### src/rtl/sdram_arbiter_if.sv
// sdram_arbiter_if: bundles the video, CPU and aux client ports and the
// controller-side command/response port of the SDRAM arbiter.
// The arbiter connects through the master modport; the surrounding system
// (clients plus controller) uses the slave modport.
interface sdram_arbiter_if #(
   parameter int ADDR_W = 22
);
   // video framebuffer fetch client
   logic              vid_req;
   logic [ADDR_W-1:0] vid_addr;
   logic              vid_rvalid;
   logic              vid_ack;
   // CPU client
   logic              cpu_req;
   logic              cpu_we;
   logic [ADDR_W-1:0] cpu_addr;
   logic [31:0]       cpu_wdata;
   logic [3:0]        cpu_wmask;
   logic              cpu_rvalid;
   logic              cpu_ack;
   // auxiliary loader/debug client
   logic              aux_req;
   logic              aux_we;
   logic [ADDR_W-1:0] aux_addr;
   logic [31:0]       aux_wdata;
   logic [3:0]        aux_wmask;
   logic              aux_rvalid;
   logic              aux_ack;
   // shared read data
   logic [31:0]       rdata;
   // SDRAM controller port
   logic              mem_req;
   logic              mem_we;
   logic              mem_burst;
   logic [ADDR_W-1:0] mem_addr;
   logic [31:0]       mem_wdata;
   logic [3:0]        mem_wmask;
   logic              mem_ack;
   logic              mem_rvalid;
   logic [31:0]       mem_rdata;
   logic              mem_done;

   modport master (
      input  vid_req, vid_addr,
      input  cpu_req, cpu_we, cpu_addr, cpu_wdata, cpu_wmask,
      input  aux_req, aux_we, aux_addr, aux_wdata, aux_wmask,
      input  mem_ack, mem_rvalid, mem_rdata, mem_done,
      output vid_rvalid, vid_ack, cpu_rvalid, cpu_ack, aux_rvalid, aux_ack,
      output rdata,
      output mem_req, mem_we, mem_burst, mem_addr, mem_wdata, mem_wmask
   );

   modport slave (
      output vid_req, vid_addr,
      output cpu_req, cpu_we, cpu_addr, cpu_wdata, cpu_wmask,
      output aux_req, aux_we, aux_addr, aux_wdata, aux_wmask,
      output mem_ack, mem_rvalid, mem_rdata, mem_done,
      input  vid_rvalid, vid_ack, cpu_rvalid, cpu_ack, aux_rvalid, aux_ack,
      input  rdata,
      input  mem_req, mem_we, mem_burst, mem_addr, mem_wdata, mem_wmask
   );
endinterface

### src/rtl/sdram_arbiter.sv
// sdram_arbiter: shares one SDRAM controller port between the video fetch
// (burst reads, top priority with a starvation guard), the CPU and an aux
// port (round-robin between the two). One transaction in flight at a time.
// Optional feature macro: SDRAM_ARB_AUX_EN -- when defined the aux port takes
// part in arbitration; otherwise its inputs are ignored and its strobes are 0.
module sdram_arbiter #(
   parameter int ADDR_W     = 22,
   parameter int BURST_LEN  = 8,
   parameter int STARVE_MAX = 16
) (
   input logic             clk_sdram,
   input logic             rst,
   sdram_arbiter_if.master bus
);
   localparam int CNT_W = $clog2(STARVE_MAX + 1);
   localparam logic [CNT_W-1:0]  STARVE_LIM = CNT_W'(STARVE_MAX);
   localparam logic [ADDR_W-1:0] BURST_MASK = ~ADDR_W'(BURST_LEN - 1);
`ifdef SDRAM_ARB_AUX_EN
   localparam logic AUX_EN = 1'b1;
`else
   localparam logic AUX_EN = 1'b0;
`endif

   typedef enum logic [1:0] {IDLE = 2'd0, ISSUE = 2'd1, WAIT = 2'd2} state_t;
   typedef enum logic [1:0] {OWN_VID = 2'd0, OWN_CPU = 2'd1, OWN_AUX = 2'd2} owner_t;

   state_t            state_q, state_d;
   owner_t            owner_q, owner_d, grant_own;
   logic              rr_q, rr_d;            // 0: CPU is next in line, 1: aux
   logic [CNT_W-1:0]  starve_q, starve_d;
   logic              mem_we_q, mem_we_d;
   logic              mem_burst_q, mem_burst_d;
   logic [ADDR_W-1:0] mem_addr_q, mem_addr_d;
   logic [31:0]       mem_wdata_q, mem_wdata_d;
   logic [3:0]        mem_wmask_q, mem_wmask_d;
   logic [31:0]       rdata_q, rdata_d;
   logic              vid_rvalid_q, vid_rvalid_d, cpu_rvalid_q, cpu_rvalid_d;
   logic              aux_rvalid_q, aux_rvalid_d;
   logic              vid_ack_q, vid_ack_d, cpu_ack_q, cpu_ack_d, aux_ack_q, aux_ack_d;
   logic              aux_req_eff, other_pend, starved, grant_any, grant_en;
   logic              mem_req, active;

   assign aux_req_eff = AUX_EN & bus.aux_req;
   assign other_pend  = bus.cpu_req | aux_req_eff;
   assign starved     = other_pend && (starve_q == STARVE_LIM);
   // The cycle an ack pulses is skipped so the finished client can drop its request.
   assign grant_en    = (state_q == IDLE) && !(vid_ack_q | cpu_ack_q | aux_ack_q);
   assign grant_any   = bus.vid_req | other_pend;

   // Choose the next owner: video unless starved, otherwise round-robin CPU/aux
   always_comb begin
      grant_own = OWN_VID;
      if (!bus.vid_req || starved) begin
         if (rr_q == 1'b0) begin
            if (bus.cpu_req) grant_own = OWN_CPU;
            else             grant_own = OWN_AUX;
         end else begin
            if (aux_req_eff) grant_own = OWN_AUX;
            else             grant_own = OWN_CPU;
         end
      end
   end

   // FSM state register
   always_ff @(posedge clk_sdram) begin
      if (rst) state_q <= IDLE;
      else     state_q <= state_d;
   end

   // FSM next-state logic
   always_comb begin
      state_d = state_q;
      unique case (state_q)
         IDLE:  if (grant_en && grant_any) state_d = ISSUE;
         ISSUE: begin
            if (bus.mem_ack) begin
               if (bus.mem_done) state_d = IDLE;
               else              state_d = WAIT;
            end
         end
         WAIT:  if (bus.mem_done) state_d = IDLE;
         default: state_d = IDLE;
      endcase
   end

   // FSM outputs: request while issuing; responses accepted from the ack cycle on
   always_comb begin
      mem_req = (state_q == ISSUE);
      active  = (state_q == WAIT) || ((state_q == ISSUE) && bus.mem_ack);
   end

   // Command latching, arbitration bookkeeping and response steering
   always_comb begin
      owner_d      = owner_q;
      rr_d         = rr_q;
      starve_d     = starve_q;
      mem_we_d     = mem_we_q;
      mem_burst_d  = mem_burst_q;
      mem_addr_d   = mem_addr_q;
      mem_wdata_d  = mem_wdata_q;
      mem_wmask_d  = mem_wmask_q;
      rdata_d      = rdata_q;
      vid_rvalid_d = 1'b0;
      cpu_rvalid_d = 1'b0;
      aux_rvalid_d = 1'b0;
      vid_ack_d    = 1'b0;
      cpu_ack_d    = 1'b0;
      aux_ack_d    = 1'b0;
      if (grant_en && grant_any) begin
         owner_d = grant_own;
         unique case (grant_own)
            OWN_VID: begin
               mem_we_d    = 1'b0;
               mem_burst_d = 1'b1;
               mem_addr_d  = bus.vid_addr & BURST_MASK;
               mem_wdata_d = '0;
               mem_wmask_d = '0;
            end
            OWN_CPU: begin
               mem_we_d    = bus.cpu_we;
               mem_burst_d = 1'b0;
               mem_addr_d  = bus.cpu_addr;
               mem_wdata_d = bus.cpu_wdata;
               mem_wmask_d = bus.cpu_wmask;
               rr_d        = AUX_EN;
            end
            default: begin
               mem_we_d    = bus.aux_we;
               mem_burst_d = 1'b0;
               mem_addr_d  = bus.aux_addr;
               mem_wdata_d = bus.aux_wdata;
               mem_wmask_d = bus.aux_wmask;
               rr_d        = 1'b0;
            end
         endcase
         if (grant_own != OWN_VID)       starve_d = '0;
         else if (starve_q != STARVE_LIM) starve_d = starve_q + CNT_W'(1);
      end
      if (!other_pend) starve_d = '0;
      if (active) begin
         if (bus.mem_rvalid && !mem_we_q) begin
            rdata_d = bus.mem_rdata;
            unique case (owner_q)
               OWN_VID: vid_rvalid_d = 1'b1;
               OWN_CPU: cpu_rvalid_d = 1'b1;
               default: aux_rvalid_d = 1'b1;
            endcase
         end
         if (bus.mem_done) begin
            unique case (owner_q)
               OWN_VID: vid_ack_d = 1'b1;
               OWN_CPU: cpu_ack_d = 1'b1;
               default: aux_ack_d = 1'b1;
            endcase
         end
      end
   end

   // Registers for owner, pointer, counter, command fields and response strobes
   always_ff @(posedge clk_sdram) begin
      if (rst) begin
         owner_q      <= OWN_VID;
         rr_q         <= 1'b0;
         starve_q     <= '0;
         mem_we_q     <= 1'b0;
         mem_burst_q  <= 1'b0;
         mem_addr_q   <= '0;
         mem_wdata_q  <= '0;
         mem_wmask_q  <= '0;
         rdata_q      <= '0;
         vid_rvalid_q <= 1'b0;
         cpu_rvalid_q <= 1'b0;
         aux_rvalid_q <= 1'b0;
         vid_ack_q    <= 1'b0;
         cpu_ack_q    <= 1'b0;
         aux_ack_q    <= 1'b0;
      end else begin
         owner_q      <= owner_d;
         rr_q         <= rr_d;
         starve_q     <= starve_d;
         mem_we_q     <= mem_we_d;
         mem_burst_q  <= mem_burst_d;
         mem_addr_q   <= mem_addr_d;
         mem_wdata_q  <= mem_wdata_d;
         mem_wmask_q  <= mem_wmask_d;
         rdata_q      <= rdata_d;
         vid_rvalid_q <= vid_rvalid_d;
         cpu_rvalid_q <= cpu_rvalid_d;
         aux_rvalid_q <= aux_rvalid_d;
         vid_ack_q    <= vid_ack_d;
         cpu_ack_q    <= cpu_ack_d;
         aux_ack_q    <= aux_ack_d;
      end
   end

   assign bus.mem_req    = mem_req;
   assign bus.mem_we     = mem_we_q;
   assign bus.mem_burst  = mem_burst_q;
   assign bus.mem_addr   = mem_addr_q;
   assign bus.mem_wdata  = mem_wdata_q;
   assign bus.mem_wmask  = mem_wmask_q;
   assign bus.rdata      = rdata_q;
   assign bus.vid_rvalid = vid_rvalid_q;
   assign bus.vid_ack    = vid_ack_q;
   assign bus.cpu_rvalid = cpu_rvalid_q;
   assign bus.cpu_ack    = cpu_ack_q;
   assign bus.aux_rvalid = AUX_EN & aux_rvalid_q;
   assign bus.aux_ack    = AUX_EN & aux_ack_q;
endmodule

### src/flat_wrapper.sv
// flat-port wrapper written by rule: the top's interface ports become plain ports
module sdram_arbiter_flat 
#(
   parameter int ADDR_W     = 22,
   parameter int BURST_LEN  = 8,
   parameter int STARVE_MAX = 16
)
  (clk_sdram, rst, bus_vid_req, bus_vid_addr, bus_cpu_req, bus_cpu_we, bus_cpu_addr, bus_cpu_wdata, bus_cpu_wmask, bus_aux_req, bus_aux_we, bus_aux_addr, bus_aux_wdata, bus_aux_wmask, bus_mem_ack, bus_mem_rvalid, bus_mem_rdata, bus_mem_done, bus_vid_rvalid, bus_vid_ack, bus_cpu_rvalid, bus_cpu_ack, bus_aux_rvalid, bus_aux_ack, bus_rdata, bus_mem_req, bus_mem_we, bus_mem_burst, bus_mem_addr, bus_mem_wdata, bus_mem_wmask);
  sdram_arbiter_if #(.ADDR_W(ADDR_W)) bus_i ();
  input logic clk_sdram;
  input logic rst;
  input wire logic [$bits(bus_i.vid_req)-1:0] bus_vid_req;
  input wire logic [$bits(bus_i.vid_addr)-1:0] bus_vid_addr;
  input wire logic [$bits(bus_i.cpu_req)-1:0] bus_cpu_req;
  input wire logic [$bits(bus_i.cpu_we)-1:0] bus_cpu_we;
  input wire logic [$bits(bus_i.cpu_addr)-1:0] bus_cpu_addr;
  input wire logic [$bits(bus_i.cpu_wdata)-1:0] bus_cpu_wdata;
  input wire logic [$bits(bus_i.cpu_wmask)-1:0] bus_cpu_wmask;
  input wire logic [$bits(bus_i.aux_req)-1:0] bus_aux_req;
  input wire logic [$bits(bus_i.aux_we)-1:0] bus_aux_we;
  input wire logic [$bits(bus_i.aux_addr)-1:0] bus_aux_addr;
  input wire logic [$bits(bus_i.aux_wdata)-1:0] bus_aux_wdata;
  input wire logic [$bits(bus_i.aux_wmask)-1:0] bus_aux_wmask;
  input wire logic [$bits(bus_i.mem_ack)-1:0] bus_mem_ack;
  input wire logic [$bits(bus_i.mem_rvalid)-1:0] bus_mem_rvalid;
  input wire logic [$bits(bus_i.mem_rdata)-1:0] bus_mem_rdata;
  input wire logic [$bits(bus_i.mem_done)-1:0] bus_mem_done;
  output wire logic [$bits(bus_i.vid_rvalid)-1:0] bus_vid_rvalid;
  output wire logic [$bits(bus_i.vid_ack)-1:0] bus_vid_ack;
  output wire logic [$bits(bus_i.cpu_rvalid)-1:0] bus_cpu_rvalid;
  output wire logic [$bits(bus_i.cpu_ack)-1:0] bus_cpu_ack;
  output wire logic [$bits(bus_i.aux_rvalid)-1:0] bus_aux_rvalid;
  output wire logic [$bits(bus_i.aux_ack)-1:0] bus_aux_ack;
  output wire logic [$bits(bus_i.rdata)-1:0] bus_rdata;
  output wire logic [$bits(bus_i.mem_req)-1:0] bus_mem_req;
  output wire logic [$bits(bus_i.mem_we)-1:0] bus_mem_we;
  output wire logic [$bits(bus_i.mem_burst)-1:0] bus_mem_burst;
  output wire logic [$bits(bus_i.mem_addr)-1:0] bus_mem_addr;
  output wire logic [$bits(bus_i.mem_wdata)-1:0] bus_mem_wdata;
  output wire logic [$bits(bus_i.mem_wmask)-1:0] bus_mem_wmask;
  assign bus_i.vid_req = bus_vid_req;
  assign bus_i.vid_addr = bus_vid_addr;
  assign bus_i.cpu_req = bus_cpu_req;
  assign bus_i.cpu_we = bus_cpu_we;
  assign bus_i.cpu_addr = bus_cpu_addr;
  assign bus_i.cpu_wdata = bus_cpu_wdata;
  assign bus_i.cpu_wmask = bus_cpu_wmask;
  assign bus_i.aux_req = bus_aux_req;
  assign bus_i.aux_we = bus_aux_we;
  assign bus_i.aux_addr = bus_aux_addr;
  assign bus_i.aux_wdata = bus_aux_wdata;
  assign bus_i.aux_wmask = bus_aux_wmask;
  assign bus_i.mem_ack = bus_mem_ack;
  assign bus_i.mem_rvalid = bus_mem_rvalid;
  assign bus_i.mem_rdata = bus_mem_rdata;
  assign bus_i.mem_done = bus_mem_done;
  assign bus_vid_rvalid = bus_i.vid_rvalid;
  assign bus_vid_ack = bus_i.vid_ack;
  assign bus_cpu_rvalid = bus_i.cpu_rvalid;
  assign bus_cpu_ack = bus_i.cpu_ack;
  assign bus_aux_rvalid = bus_i.aux_rvalid;
  assign bus_aux_ack = bus_i.aux_ack;
  assign bus_rdata = bus_i.rdata;
  assign bus_mem_req = bus_i.mem_req;
  assign bus_mem_we = bus_i.mem_we;
  assign bus_mem_burst = bus_i.mem_burst;
  assign bus_mem_addr = bus_i.mem_addr;
  assign bus_mem_wdata = bus_i.mem_wdata;
  assign bus_mem_wmask = bus_i.mem_wmask;
  sdram_arbiter #(.ADDR_W(ADDR_W), .BURST_LEN(BURST_LEN), .STARVE_MAX(STARVE_MAX)) u_core (.clk_sdram(clk_sdram), .rst(rst), .bus(bus_i));
endmodule
### config.mk
export PLATFORM = ihp-sg13g2
export DESIGN_NAME = sdram_arbiter_flat
export DESIGN_NICKNAME = d
export VERILOG_FILES = /design/src/rtl/sdram_arbiter_if.sv /design/src/rtl/sdram_arbiter.sv /design/src/flat_wrapper.sv
export SDC_FILE = /design/constraint.sdc
export NUM_CORES = 1
export LEC_CHECK = 0
export BUFFER_PORTS_ARGS = -buffer_cell sg13g2_buf_2
export CORE_ASPECT_RATIO = 0.5
export CORE_MARGIN = 20
export CORE_UTILIZATION = 43
export CTS_CLUSTER_DIAMETER = 40
export DETAILED_ROUTE_END_ITERATION = 6
export PLACE_DENSITY_LB_ADDON = 0.3
export SLEW_MARGIN = 30
export SYNTH_ARGS = -nofsm -noshare
export SYNTH_HDL_FRONTEND = slang
export SYNTH_SLANG_ARGS = --single-unit
### constraint.sdc
create_clock -name clk_sdram -period 1.1 [get_ports clk_sdram]
set_clock_uncertainty 0.1 [all_clocks]
set_input_delay 0.055 -clock clk_sdram [delete_from_list [all_inputs] [get_ports clk_sdram]]
set_output_delay 0.055 -clock clk_sdram [all_outputs]
set_load 0.05 [all_outputs]
== After elaboration in Yosys (flattened, before gate mapping) ==
Cells that the tools add are included.
Widths: inputs -> output; s select.

* Register bits: 106
* Word-level logic and storage cells: 70
* Output and inout port bits: 99

* Mux-type cells: 17
* Reductions and logical operators: 22
* Bitwise gates (word level): 7
* Add/sub/neg operators: 1
* Eq/ne operators: 9

{| class="wikitable"
|+ Operator list
! operator !! count
|-
| $pmux 32 s2 || 1
|-
| $pmux 22 s2 || 1
|-
| $mux 2 || 6
|-
| $mux 5 || 2
|-
| $pmux 4 s2 || 1
|-
| $eq 2x1->1 const B || 3
|-
| $logic_not 2->1 || 3
|-
| $ne 2x2->1 const B || 3
|-
| $pmux 2 s3 || 1
|-
| $reduce_or 3->1 || 2
|-
| $add 5x1->5 const B || 1
|-
| $eq 5x5->1 const B || 1
|-
| $logic_and 1x1->1 || 5
|-
| $ne 5x5->1 const B || 1
|-
| $mux 1 || 4
|-
| $not 1->1 || 4
|-
| $reduce_and 2->1 || 2
|-
| $reduce_bool 2->1 || 2
|-
| $reduce_or 2->1 || 2
|-
| $logic_not 1->1 || 3
|-
| $or 1x1->1 || 3
|-
| $reduce_and 3->1 || 1
|-
| $eq 2x2->1 const B || 1
|-
| $logic_or 1x1->1 || 2
|-
| $pmux 1 s2 || 1
|}

== Depth between registers and ports, before layout ==
Gate-level depths: netlist (run 1).

* Depth after elaboration: 7
* Depth in mapped cells: 8
* Gate-level depth less buffers: 4

== Least setup slack after synthesis (run 1) ==
Ideal clock, no wire load.

* Path kind: register to register
* From: reg u_core.cpu_ack_q (netlist: u_core.bus.cpu_ack)
* To: reg u_core.mem_addr_q[11] (netlist: u_core.bus.mem_addr[11])
* Buffers on the path: 3
* Cell stages (with the launch flop): 8
* Setup time: 0.125 ns
* Arrival time: 1.044 ns
* Path slack: -0.169 ns
* Data required time: 0.875 ns
* Clock period less this slack: 1.269 ns
* Cell sequence: dfrbpq_1 or4_2 or3_1 buf_2 buf_8 buf_4 a21oi_1 a21oi_1

* Cells in the longest elaborated chain, start to end: 5

{| class="wikitable"
|+ RTL lines
! element !! line !! source
|-
| from (decl) || sdram_arbiter.sv:39 || <nowiki>logic vid_ack_q, vid_ack_d, cpu_ack_q, cpu_ack_d, aux_ack_q, aux_ack_d;</nowiki>
|-
| from (signal assigned) || sdram_arbiter.sv:191 || <nowiki>cpu_ack_q <= cpu_ack_d;</nowiki>
|-
| $or 1x1->1 (2 in a row) || sdram_arbiter.sv:47 || <nowiki>assign grant_en = (state_q == IDLE) && !(vid_ack_q | cpu_ack_q | aux_ack_q);</nowiki>
|-
| $logic_not 1->1 || sdram_arbiter.sv:47 ||
|-
| $logic_and 1x1->1 || sdram_arbiter.sv:47 ||
|-
| $logic_and 1x1->1 || sdram_arbiter.sv:109 || <nowiki>if (grant_en && grant_any) begin</nowiki>
|-
| to (signal assigned) || sdram_arbiter.sv:183 || <nowiki>mem_addr_q <= mem_addr_d;</nowiki>
|-
| to (decl) || sdram_arbiter.sv:33 || <nowiki>logic [ADDR_W-1:0] mem_addr_q, mem_addr_d;</nowiki>
|}

Every way passes these cells.
A chain may end at the register's enable or synchronous reset.

== Final worst setup path (run 1) ==
* From: reg u_core.state_q[1]
* To: reg u_core.starve_q[4]

* Cells in the longest elaborated chain, start to end: 4

{| class="wikitable"
|+ RTL lines
! element !! line !! source
|-
| from (decl) || sdram_arbiter.sv:27 || <nowiki>state_t state_q, state_d;</nowiki>
|-
| from (signal assigned) || sdram_arbiter.sv:67 || <nowiki>else state_q <= state_d;</nowiki>
|-
| $logic_not 2->1 || sdram_arbiter.sv:47 ||
|-
| $logic_and 1x1->1 || sdram_arbiter.sv:47 ||
|-
| $logic_and 1x1->1 || sdram_arbiter.sv:109 ||
|-
| $reduce_and 2->1 (no line) || - ||
|-
| to (signal assigned) || sdram_arbiter.sv:180 || <nowiki>starve_q <= starve_d;</nowiki>
|-
| to (decl) || sdram_arbiter.sv:30 || <nowiki>logic [CNT_W-1:0] starve_q, starve_d;</nowiki>
|}

Every way passes these cells.

==> results of run 1 <==
[worst max path at each step]
| stage | endpoint | cells after the start |
|---|---|---|
| after CTS | u_core.bus.mem_wdata[19]$_SDFFE_PP0P_ | 6 |
| after detailed placement | u_core.bus.mem_wdata[6]$_SDFFE_PP0P_ | 6 |
| after floorplan | u_core.bus.mem_addr[11]$_SDFFE_PP0P_ | 7 |
| final | u_core.starve_q[4]$_SDFFE_PP0P_ | 6 |
| after global routing | u_core.starve_q[4]$_SDFFE_PP0P_ | 6 |
| after global placement | u_core.bus.mem_wdata[21]$_SDFFE_PP0P_ | 6 |
[cell families after synthesis]
family / share of synthesized area, %
AND/OR/NAND/NOR: 16.0
other: 0.161
flip-flops: 57.4
AO/OA/AOI/OAI: 16.5
multiplexers: 0.201
buffers and inverters: 9.75
[placed cells by master, fill, tap and decap left out, drive strengths merged]
cell and n:
a21oi 79, nor2 6, or3 2, nand2 69, buf 344, nand3 46, or4 1, nor3 4
dlygate4sd3 115, o21ai 83, tielo 2, nor2b 4, and3 1, nand2b 4, and2 22, nor4 4
dfrbpq 106, tiehi 106, nand3b 2, inv 50, nand4 4, a21o 1, mux2 1
[where the power goes]
group | switching (mW) | internal (mW) | total (mW)
clock network | 1.20 | 2.29 | 3.48
logic | 0.994 | 0.864 | 1.86
registers | 0.0882 | 5.50 | 5.59
[worst register-to-register path, stage by stage (launching register included)]
cell and delay, ps:
sg13g2_dfrbpq_1 170, sg13g2_or4_2 280, sg13g2_nor3_2 160, sg13g2_buf_8 120
sg13g2_buf_1 70, sg13g2_mux2_1 170, sg13g2_a21oi_2 70
[cells in the mapped netlist (3+ instances only)]
library cell	number
sg13g2_dfrbpq_1	106
sg13g2_o21ai_1	83
sg13g2_a21oi_1	78
sg13g2_nand2_1	69
sg13g2_nand3_1	46
sg13g2_inv_1	43
sg13g2_and2_1	22
sg13g2_buf_1	17
sg13g2_buf_4	13
sg13g2_buf_8	12
sg13g2_nor2_1	6
sg13g2_buf_2	5
sg13g2_nand2b_1	4
sg13g2_nand4_1	4
sg13g2_nor2b_1	4
sg13g2_nor3_1	4
sg13g2_nor4_1	3
[registers in the layout, indices dropped and copies added, names as in the netlist]
signal	cells
u_core.bus.vid_rvalid	1
u_core.bus.cpu_ack	1
u_core.bus.mem_burst	1
u_core.bus.rdata	32
u_core.bus.vid_ack	1
u_core.owner_q	2
u_core.bus.mem_we	1
u_core.bus.mem_wmask	4
u_core.state_q	2
u_core.aux_ack_q	1
u_core.bus.mem_wdata	32
u_core.bus.cpu_rvalid	1
u_core.starve_q	5
u_core.bus.mem_addr	22
[routing by layer]
metal	vias up	global-route usage, %	share of wire (%)
Metal1	2796	-	-
Metal2	2686	30.2	59
Metal3	217	14.3	37
Metal4	2	0	3.7
Metal5	-	0	0.014
[layout make-up]
cell class	instances	area, um2	area share, %
Multi-Input combinational cell	333	3460	21.8
Timing Repair Buffer	433	5360	33.7
Inverter	44	241	1.52
Sequential cell	106	5200	32.7
Tie cell	108	784	4.93
Clock inverter	6	32.7	0.206
Clock buffer	26	815	5.13
[what timing repair did]
| action | CTS | global route |
|---|---|---|
| setup buffers | 12 | 12 |
| gates resized for setup | 109 | 49 |
| pin swaps | 53 | 20 |
| endpoints found under the hold margin | 103 | 0 |
| setup endpoints to repair | 99 | 104 |
| hold buffers | 115 | 0 |
==> metrics, run 1 <==
Metal3 layer wire length in the routed design 10700 um; slew margin rel. 90.7%; number of nets in the layout 1223; CTS tree done; clock period minus final worst setup slack 1270 ps; startpoint of the most critical register-to-register path u_core.state_q[1]$_SDFFE_PP0P_; number of rows created at floorplan 26; average via count per standard cell 5.40; # H-tree levels 4; category of the worst setup path capture point flop; number of well taps 0; Worst Hold End u_core.bus.rdata[26]$_SDFFE_PP0P_; worst slack at placement -136 ps; total number of vias 5701; # clock sinks 106; Cell Area, Synth 9040 um2; leakage power 437 nW; Netlist cell types 28; unrepaired setup endpoints after global routing yes; largest voltage drop on the vdd net 17.6 mV; Critical Path AT 1340 ps; clock latency of the later-clocked register in the worst-skew pair 290 ps; root cell of the clock tree sg13g2_buf_8; DRC errors left 0; number of max-fanout violations in the final report 1; total of warnings raised by yosys 1; worst-case hold slack 62.0 ps; routed length on Metal2 17200 um; largest fanout on the critical path 7; cell breakdown of the critical path or4_2 > nor3_2 > buf_8 > buf_1 > mux2_1 > a21oi_2; PnR worst setup slack -170 ps; CP delay by family, top simple AND/OR/NAND/NOR gates; number of port buffers 213; effective utilization at floorplan 45.0%; FILL cells 733; Ports 279; result of the run complete, but fails checks; share of the synthesized area in the top cell type 57.4%; number of cells on the worst reg-to-reg path 6; Hold Fails Final Rpt 0; required time at the worst-slack endpoint 1170 ps; HPWL reported at the end of detailed placement 18400 um; wire length of the first global-routing pass 42200 um; Die Span Y 143 um; Worst-Margin Slew 233 ps; Non-Filler Instances 1056; total power 10.9 mW; Achievable Freq 787 MHz; critical path's largest stage delay 280 ps; cell area after placement 12100 um2; pin count of the biggest net entering global routing 17; Placed Cells incl. Taps 888; design area 15900 um2; count of state elements after synthesis 106; CP startpoint u_core.state_q[1]$_SDFFE_PP0P_; top cells by area, synth sg13g2_dfrbpq_1 57%, sg13g2_o21ai_1 8.3%, sg13g2_a21oi_1 7.8%; Clock Pin Slew Worst Setup and Hold Paths 30 ps; Antenna diodes 0; capture instance of the worst register-to-register path u_core.starve_q[4]$_SDFFE_PP0P_; total congestion overflow after global routing 0; Post-synth top flop sg13g2_dfrbpq_1; All-Layer GR Usage 10.6%; remaining antenna violation count after routing 0; number of CTS-inserted buffers 17; via count of the first global-routing pass 5732; final-report setup violation count 99; Max Slew Vio Count 0; number of iterations in the first detailed-routing pass 5; Placeable Area 20100 um2; synthesis-to-finish area growth 75.7%; Routed WL per cell 27.5 um; post-layout util 79.1%; most area-hungry cell type in the Yosys netlist sg13g2_dfrbpq_1; path class of the lowest-slack min-delay path input port to flop; share of synthesized area occupied by flip-flops and latches 57.4%; Worst Path Class, Setup flop to flop; mean cell area of the mapped netlist 17.0 um2; Detailed Route Iter0 Violations 420; maximum root-to-sink buffer count 2; share of post-route cells with drive strength above 1 38.3%; power density relative to cell area 688 nW/um2; violated checks fanout limit, setup timing; r2r setup slk -170 ps; die area 34900 um2; setup TNS -9420 ps; wire length after detailed routing 29000 um; source of the worst hold timing path bus_mem_rvalid; DR WL Metal4 1070 um; Worst Setup Start Kind flop; maximum capacitance violations 0; synthesized instance count 532; Slowest-stage cell, CP sg13g2_or4_2; number of cells on the worst hold path 6; final weighted congestion in routability-driven placement 0.575; fin crit share 115%; Die W 245 um; antenna violations before repair 0; worst path buffer plus inverter count 2
(Power assumes the default switching activity.)
==> run 2, diff against run 1 <==
PLACE_DENSITY = 0.9   (was not set)
PLACE_DENSITY_LB_ADDON = not set   (was 0.3)
==> metrics, run 2 (synthesized netlist as in run 1, its figures left out) <==
startpoint of the most critical register-to-register path u_core.state_q[0]$_SDFFE_PP0P_; number of max-fanout violations in the final report 1; root cell of the clock tree sg13g2_buf_8; total power 11.3 mW; routed length on Metal2 19800 um; Metal3 layer wire length in the routed design 13100 um; FILL cells 604; path class of the lowest-slack min-delay path input port to flop; PnR worst setup slack -389 ps; total number of vias 6544; HPWL reported at the end of detailed placement 19200 um; clock period minus final worst setup slack 1490 ps; Worst Path Class, Setup flop to flop; All-Layer GR Usage 12.2%; Placeable Area 20100 um2; # clock sinks 106; share of post-route cells with drive strength above 1 40.2%; wire length of the first global-routing pass 47400 um; remaining antenna violation count after routing 0; number of well taps 0; Placed Cells incl. Taps 885; # H-tree levels 4; wire length after detailed routing 38100 um; Die Span Y 143 um; antenna violations before repair 0; Non-Filler Instances 1056; DRC errors left 0; top library cells by usage in the layout, fill and taps aside 223 x sg13g2_buf_2, 115 x sg13g2_dlygate4sd3_1, 106 x sg13g2_tiehi; violated checks fanout limit, setup timing; Critical Path AT 1540 ps; Die W 245 um; result of the run complete, but fails checks; power density relative to cell area 688 nW/um2; total congestion overflow after global routing 0; source of the worst hold timing path bus_vid_req; worst-case hold slack 76.9 ps; number of rows created at floorplan 26; Detailed Route Iter0 Violations 674; Worst Setup Start Kind flop; CP startpoint u_core.state_q[0]$_SDFFE_PP0P_; number of cells on the worst hold path 4; largest fanout on the critical path 7; effective utilization at floorplan 45.0%; slew margin rel. 89.6%; number of CTS-inserted buffers 17; via count of the first global-routing pass 5996; required time at the worst-slack endpoint 1160 ps; Antenna diodes 0; average via count per standard cell 6.20; number of iterations in the first detailed-routing pass 5; Achievable Freq 671 MHz; Max Slew Vio Count 0; category of the worst setup path capture point flop; number of port buffers 213; number of cells on the worst reg-to-reg path 7; clock latency of the later-clocked register in the worst-skew pair 300 ps; die area 34900 um2; synthesis-to-finish area growth 82.3%; Top Layer Used Metal5; Routed WL per cell 36.1 um; CTS tree done; worst slack at placement -171 ps; fin crit share 135%; number of nets in the layout 1223; setup TNS -24970 ps; Hold Fails Final Rpt 0; r2r setup slk -390 ps; Worst-Margin Slew 262 ps; final-report setup violation count 106; pin count of the biggest net entering global routing 17; largest voltage drop on the vdd net 59.1 mV; maximum capacitance violations 0; final weighted congestion in routability-driven placement 0.555; leakage power 434 nW; unrepaired setup endpoints after global routing yes; maximum root-to-sink buffer count 2; Clock Pin Slew Worst Setup and Hold Paths 30 ps; Ports 279; commonest non-fill, non-tap cell in the layout sg13g2_buf_2; DR WL Metal4 5100 um
[run 2: critical path, stage by stage, from the launching register on]
cell and delay (ps):
sg13g2_dfrbpq_1 180, sg13g2_or4_2 290, sg13g2_nor4_2 170, sg13g2_o21ai_1 180, sg13g2_buf_8 150, sg13g2_buf_8 90, sg13g2_buf_16 70, sg13g2_o21ai_1 120
[run 2: path summary, 6_finish.rpt]
path                                           endpoint
setup reg to reg   u_core.bus.mem_wdata[0]$_SDFFE_PP0P_
setup / recovery   u_core.bus.mem_wdata[0]$_SDFFE_PP0P_
hold / removal          u_core.starve_q[1]$_SDFFE_PP0P_
hold reg to reg   u_core.bus.mem_wdata[16]$_SDFFE_PP0P_
[run 2: cell type report]
| cell class | instances | area (um2) | area share (%) |
|---|---|---|---|
| tie cells | 108 | 784 | 4.76 |
| inverters | 44 | 241 | 1.46 |
| multi-input cells | 333 | 3520 | 21.4 |
| clock inverters | 6 | 32.7 | 0.198 |
| repair buffers | 433 | 5890 | 35.8 |
| flip-flops and latches | 106 | 5200 | 31.5 |
| clock buffers | 26 | 815 | 4.94 |
[run 2: layer usage]
layer,vias to the layer above,global-route usage [%]
Metal1,2794,-
Metal3,579,14.5
Metal2,3146,34.7
Metal4,25,2.67
Metal5,-,0
[run 2: power by group]
group	switching (mW)	internal, mW
Sequential	0.111	5.50
Clock	1.27	2.29
Combinational	1.16	1.01
[run 2: through the flow]
| step | utilization (%) | area (um2) |
|---|---|---|
| after floorplan | - | 9900 |
| after global placement | 60.3 | 12100 |
| after detailed placement | 60.3 | 12100 |
| after CTS | 75.3 | 15100 |
| after global routing | 82.0 | 16500 |
| final | 82.0 | 16500 |
[run 2: repair_timing]
item / in CTS / in global routing
hold endpoints to repair: 103 / 0
gates resized for setup: 32 / 176
setup endpoints to repair: 94 / 105
hold buffers: 115 / 0
pin swaps: 2 / 69
setup buffers: 11 / 17
==> run 3, diff against run 2 <==
CORE_ASPECT_RATIO = not set   (was 0.5)
CORE_UTILIZATION = 51   (was 43)
PLACE_DENSITY = 0.95   (was 0.9)
clock period = 1.8 ns   (was 1.1 ns; I/O delays follow)
==> metrics, run 3 (synthesized netlist as in run 1, its figures left out) <==
Routed WL per cell 28.2 um; clock period minus final worst setup slack 1730 ps; Internal Pwr Total 4.43 mW; number of port buffers 213; Worst-Margin Slew 627 ps; # H-tree levels 4; Non-Filler Instances 1006; Die Span Y 173 um; Slowest-stage cell, CP sg13g2_dlygate4sd3_1; cell breakdown of the critical path nor4_2 > and3_1 > buf_2 > o21ai_1 > a21oi_1 > dlygate4sd3_1; via count of the first global-routing pass 5478; number of well taps 0; share of post-route cells with drive strength above 1 24.3%; Ports 279; Max Slew Vio Count 0; wire length of the first global-routing pass 42200 um; Switching Power 1.20 mW; average via count per standard cell 5.66; Worst Setup Start Kind flop; Sequential Power Share 60.6%; switching power as a share of total power 21.3%; Detailed Route Iter0 Violations 508; DRC errors left 0; Die W 173 um; largest voltage drop on the vdd net 8.93 mV; final-report setup violation count 0; category of the worst setup path capture point flop; number of rows created at floorplan 34; Antenna diodes 0; root cell of the clock tree sg13g2_buf_4; Achievable Freq 577 MHz; final weighted congestion in routability-driven placement 0.611; wire length after detailed routing 28300 um; Clock Pin Slew Worst Setup and Hold Paths 40 ps; synthesis-to-finish area growth 54.1%; total congestion overflow after global routing 0; antenna violations before repair 0; maximum root-to-sink buffer count 2; All-Layer GR Usage 12.5%; commonest non-fill, non-tap cell in the layout sg13g2_buf_2; critical path's largest stage delay 390 ps; largest fanout on the critical path 8; leakage power 333 nW; pin count of the biggest net entering global routing 17; number of nets in the layout 1182; path class of the lowest-slack min-delay path flop to flop; Hold Fails Final Rpt 0; number of CTS-inserted buffers 17; number of iterations in the first detailed-routing pass 5; number of cells on the worst reg-to-reg path 6; maximum capacitance violations 0; slew margin rel. 75.0%; required time at the worst-slack endpoint 1920 ps; clock latency of the later-clocked register in the worst-skew pair 330 ps; # clock sinks 106; Placeable Area 17100 um2; die area 30000 um2; result of the run complete, but fails checks; FILL cells 575; violated checks fanout limit; Worst Path Class, Setup flop to flop; Placed Cells incl. Taps 865; CTS tree done; top library cells by usage in the layout, fill and taps aside 219 x sg13g2_buf_2, 117 x sg13g2_dlygate4sd3_1, 106 x sg13g2_dfrbpq_1, 106 x sg13g2_tiehi, 83 x sg13g2_o21ai_1; fin crit share 96.3%; Critical Path AT 1850 ps; PnR worst setup slack 66.7 ps; HPWL reported at the end of detailed placement 18100 um; number of cells on the worst hold path 1; worst slack at placement 213 ps; effective utilization at floorplan 52.9%; remaining antenna violation count after routing 0; number of max-fanout violations in the final report 1; power density relative to cell area 404 nW/um2; total number of vias 5693; share of total power in combinational logic 16.8%; part of the total power dissipated in the clock network 22.6%
-- run 3: final cells by class --
class	count	area [um2]	share of cell area, %
Clock buffer	17	392	2.81
Tie cell	108	784	5.63
Multi-Input combinational cell	333	2960	21.3
Timing Repair Buffer	392	4330	31.1
Sequential cell	106	5190	37.3
Inverter	44	241	1.73
Clock inverter	6	32.7	0.234
-- run 3: worst paths after layout --
path                                                              to                             from  slack, ps
worst max-delay path            u_core.bus.mem_addr[17]$_SDFFE_PP0P_  u_core.starve_q[0]$_SDFFE_PP0P_         70
worst min-delay path                u_core.bus.vid_rvalid$_SDFF_PP0_   u_core.owner_q[1]$_SDFFE_PP0P_        180
worst max register to register  u_core.bus.mem_addr[17]$_SDFFE_PP0P_  u_core.starve_q[0]$_SDFFE_PP0P_         70
worst min register to register      u_core.bus.vid_rvalid$_SDFF_PP0_   u_core.owner_q[1]$_SDFFE_PP0P_        180
-- run 3: layer usage --
metal	vias to the layer above	routed length, um	global-route usage [%]
Metal3	348	10800	16.6
Metal5	-	11	0
Metal4	4	2450	1.78
Metal2	2639	15000	34.2
Metal1	2702	-	-
-- run 3: metrics by stage --
stage                     hold slack [ps]  cell area, um2  power, mW  util, %  TNS [ps]
after global placement                120           11600       4.14     67.7         0
after global routing                  190           13900       5.78     81.5     -25.1
final                                 180           13900       5.63     81.5         0
after floorplan                      48.7            9810       3.93        -         0
after detailed placement              122           11600       4.17     67.7         0
after CTS                             177           13900       5.58     81.4         0
-- run 3: power groups by stage --
stage          combinational, mW  clock, mW  sequential, mW
2_1_floorplan              0.288          0            3.64
3_3_place_gp               0.713          0            3.43
3_5_place_dp               0.726          0            3.44
4_1_cts                    0.906       1.27            3.40
5_1_grt                     1.01       1.36            3.41
6_report                   0.946       1.27            3.41
-- run 3: critical path: cells and delay by family (launching register included) --
kind | cells | cell delay (ps)
buf+inv | 2 | 570
compound gates | 2 | 210
simple gates | 2 | 500
flops | 1 | 240
-- run 3: timing repair --
item,4_1_cts,5_1_grt
gates resized for setup,0,6
setup endpoints to repair,0,12
setup buffers,0,1
hold buffers,117,0
hold endpoints to repair,104,0
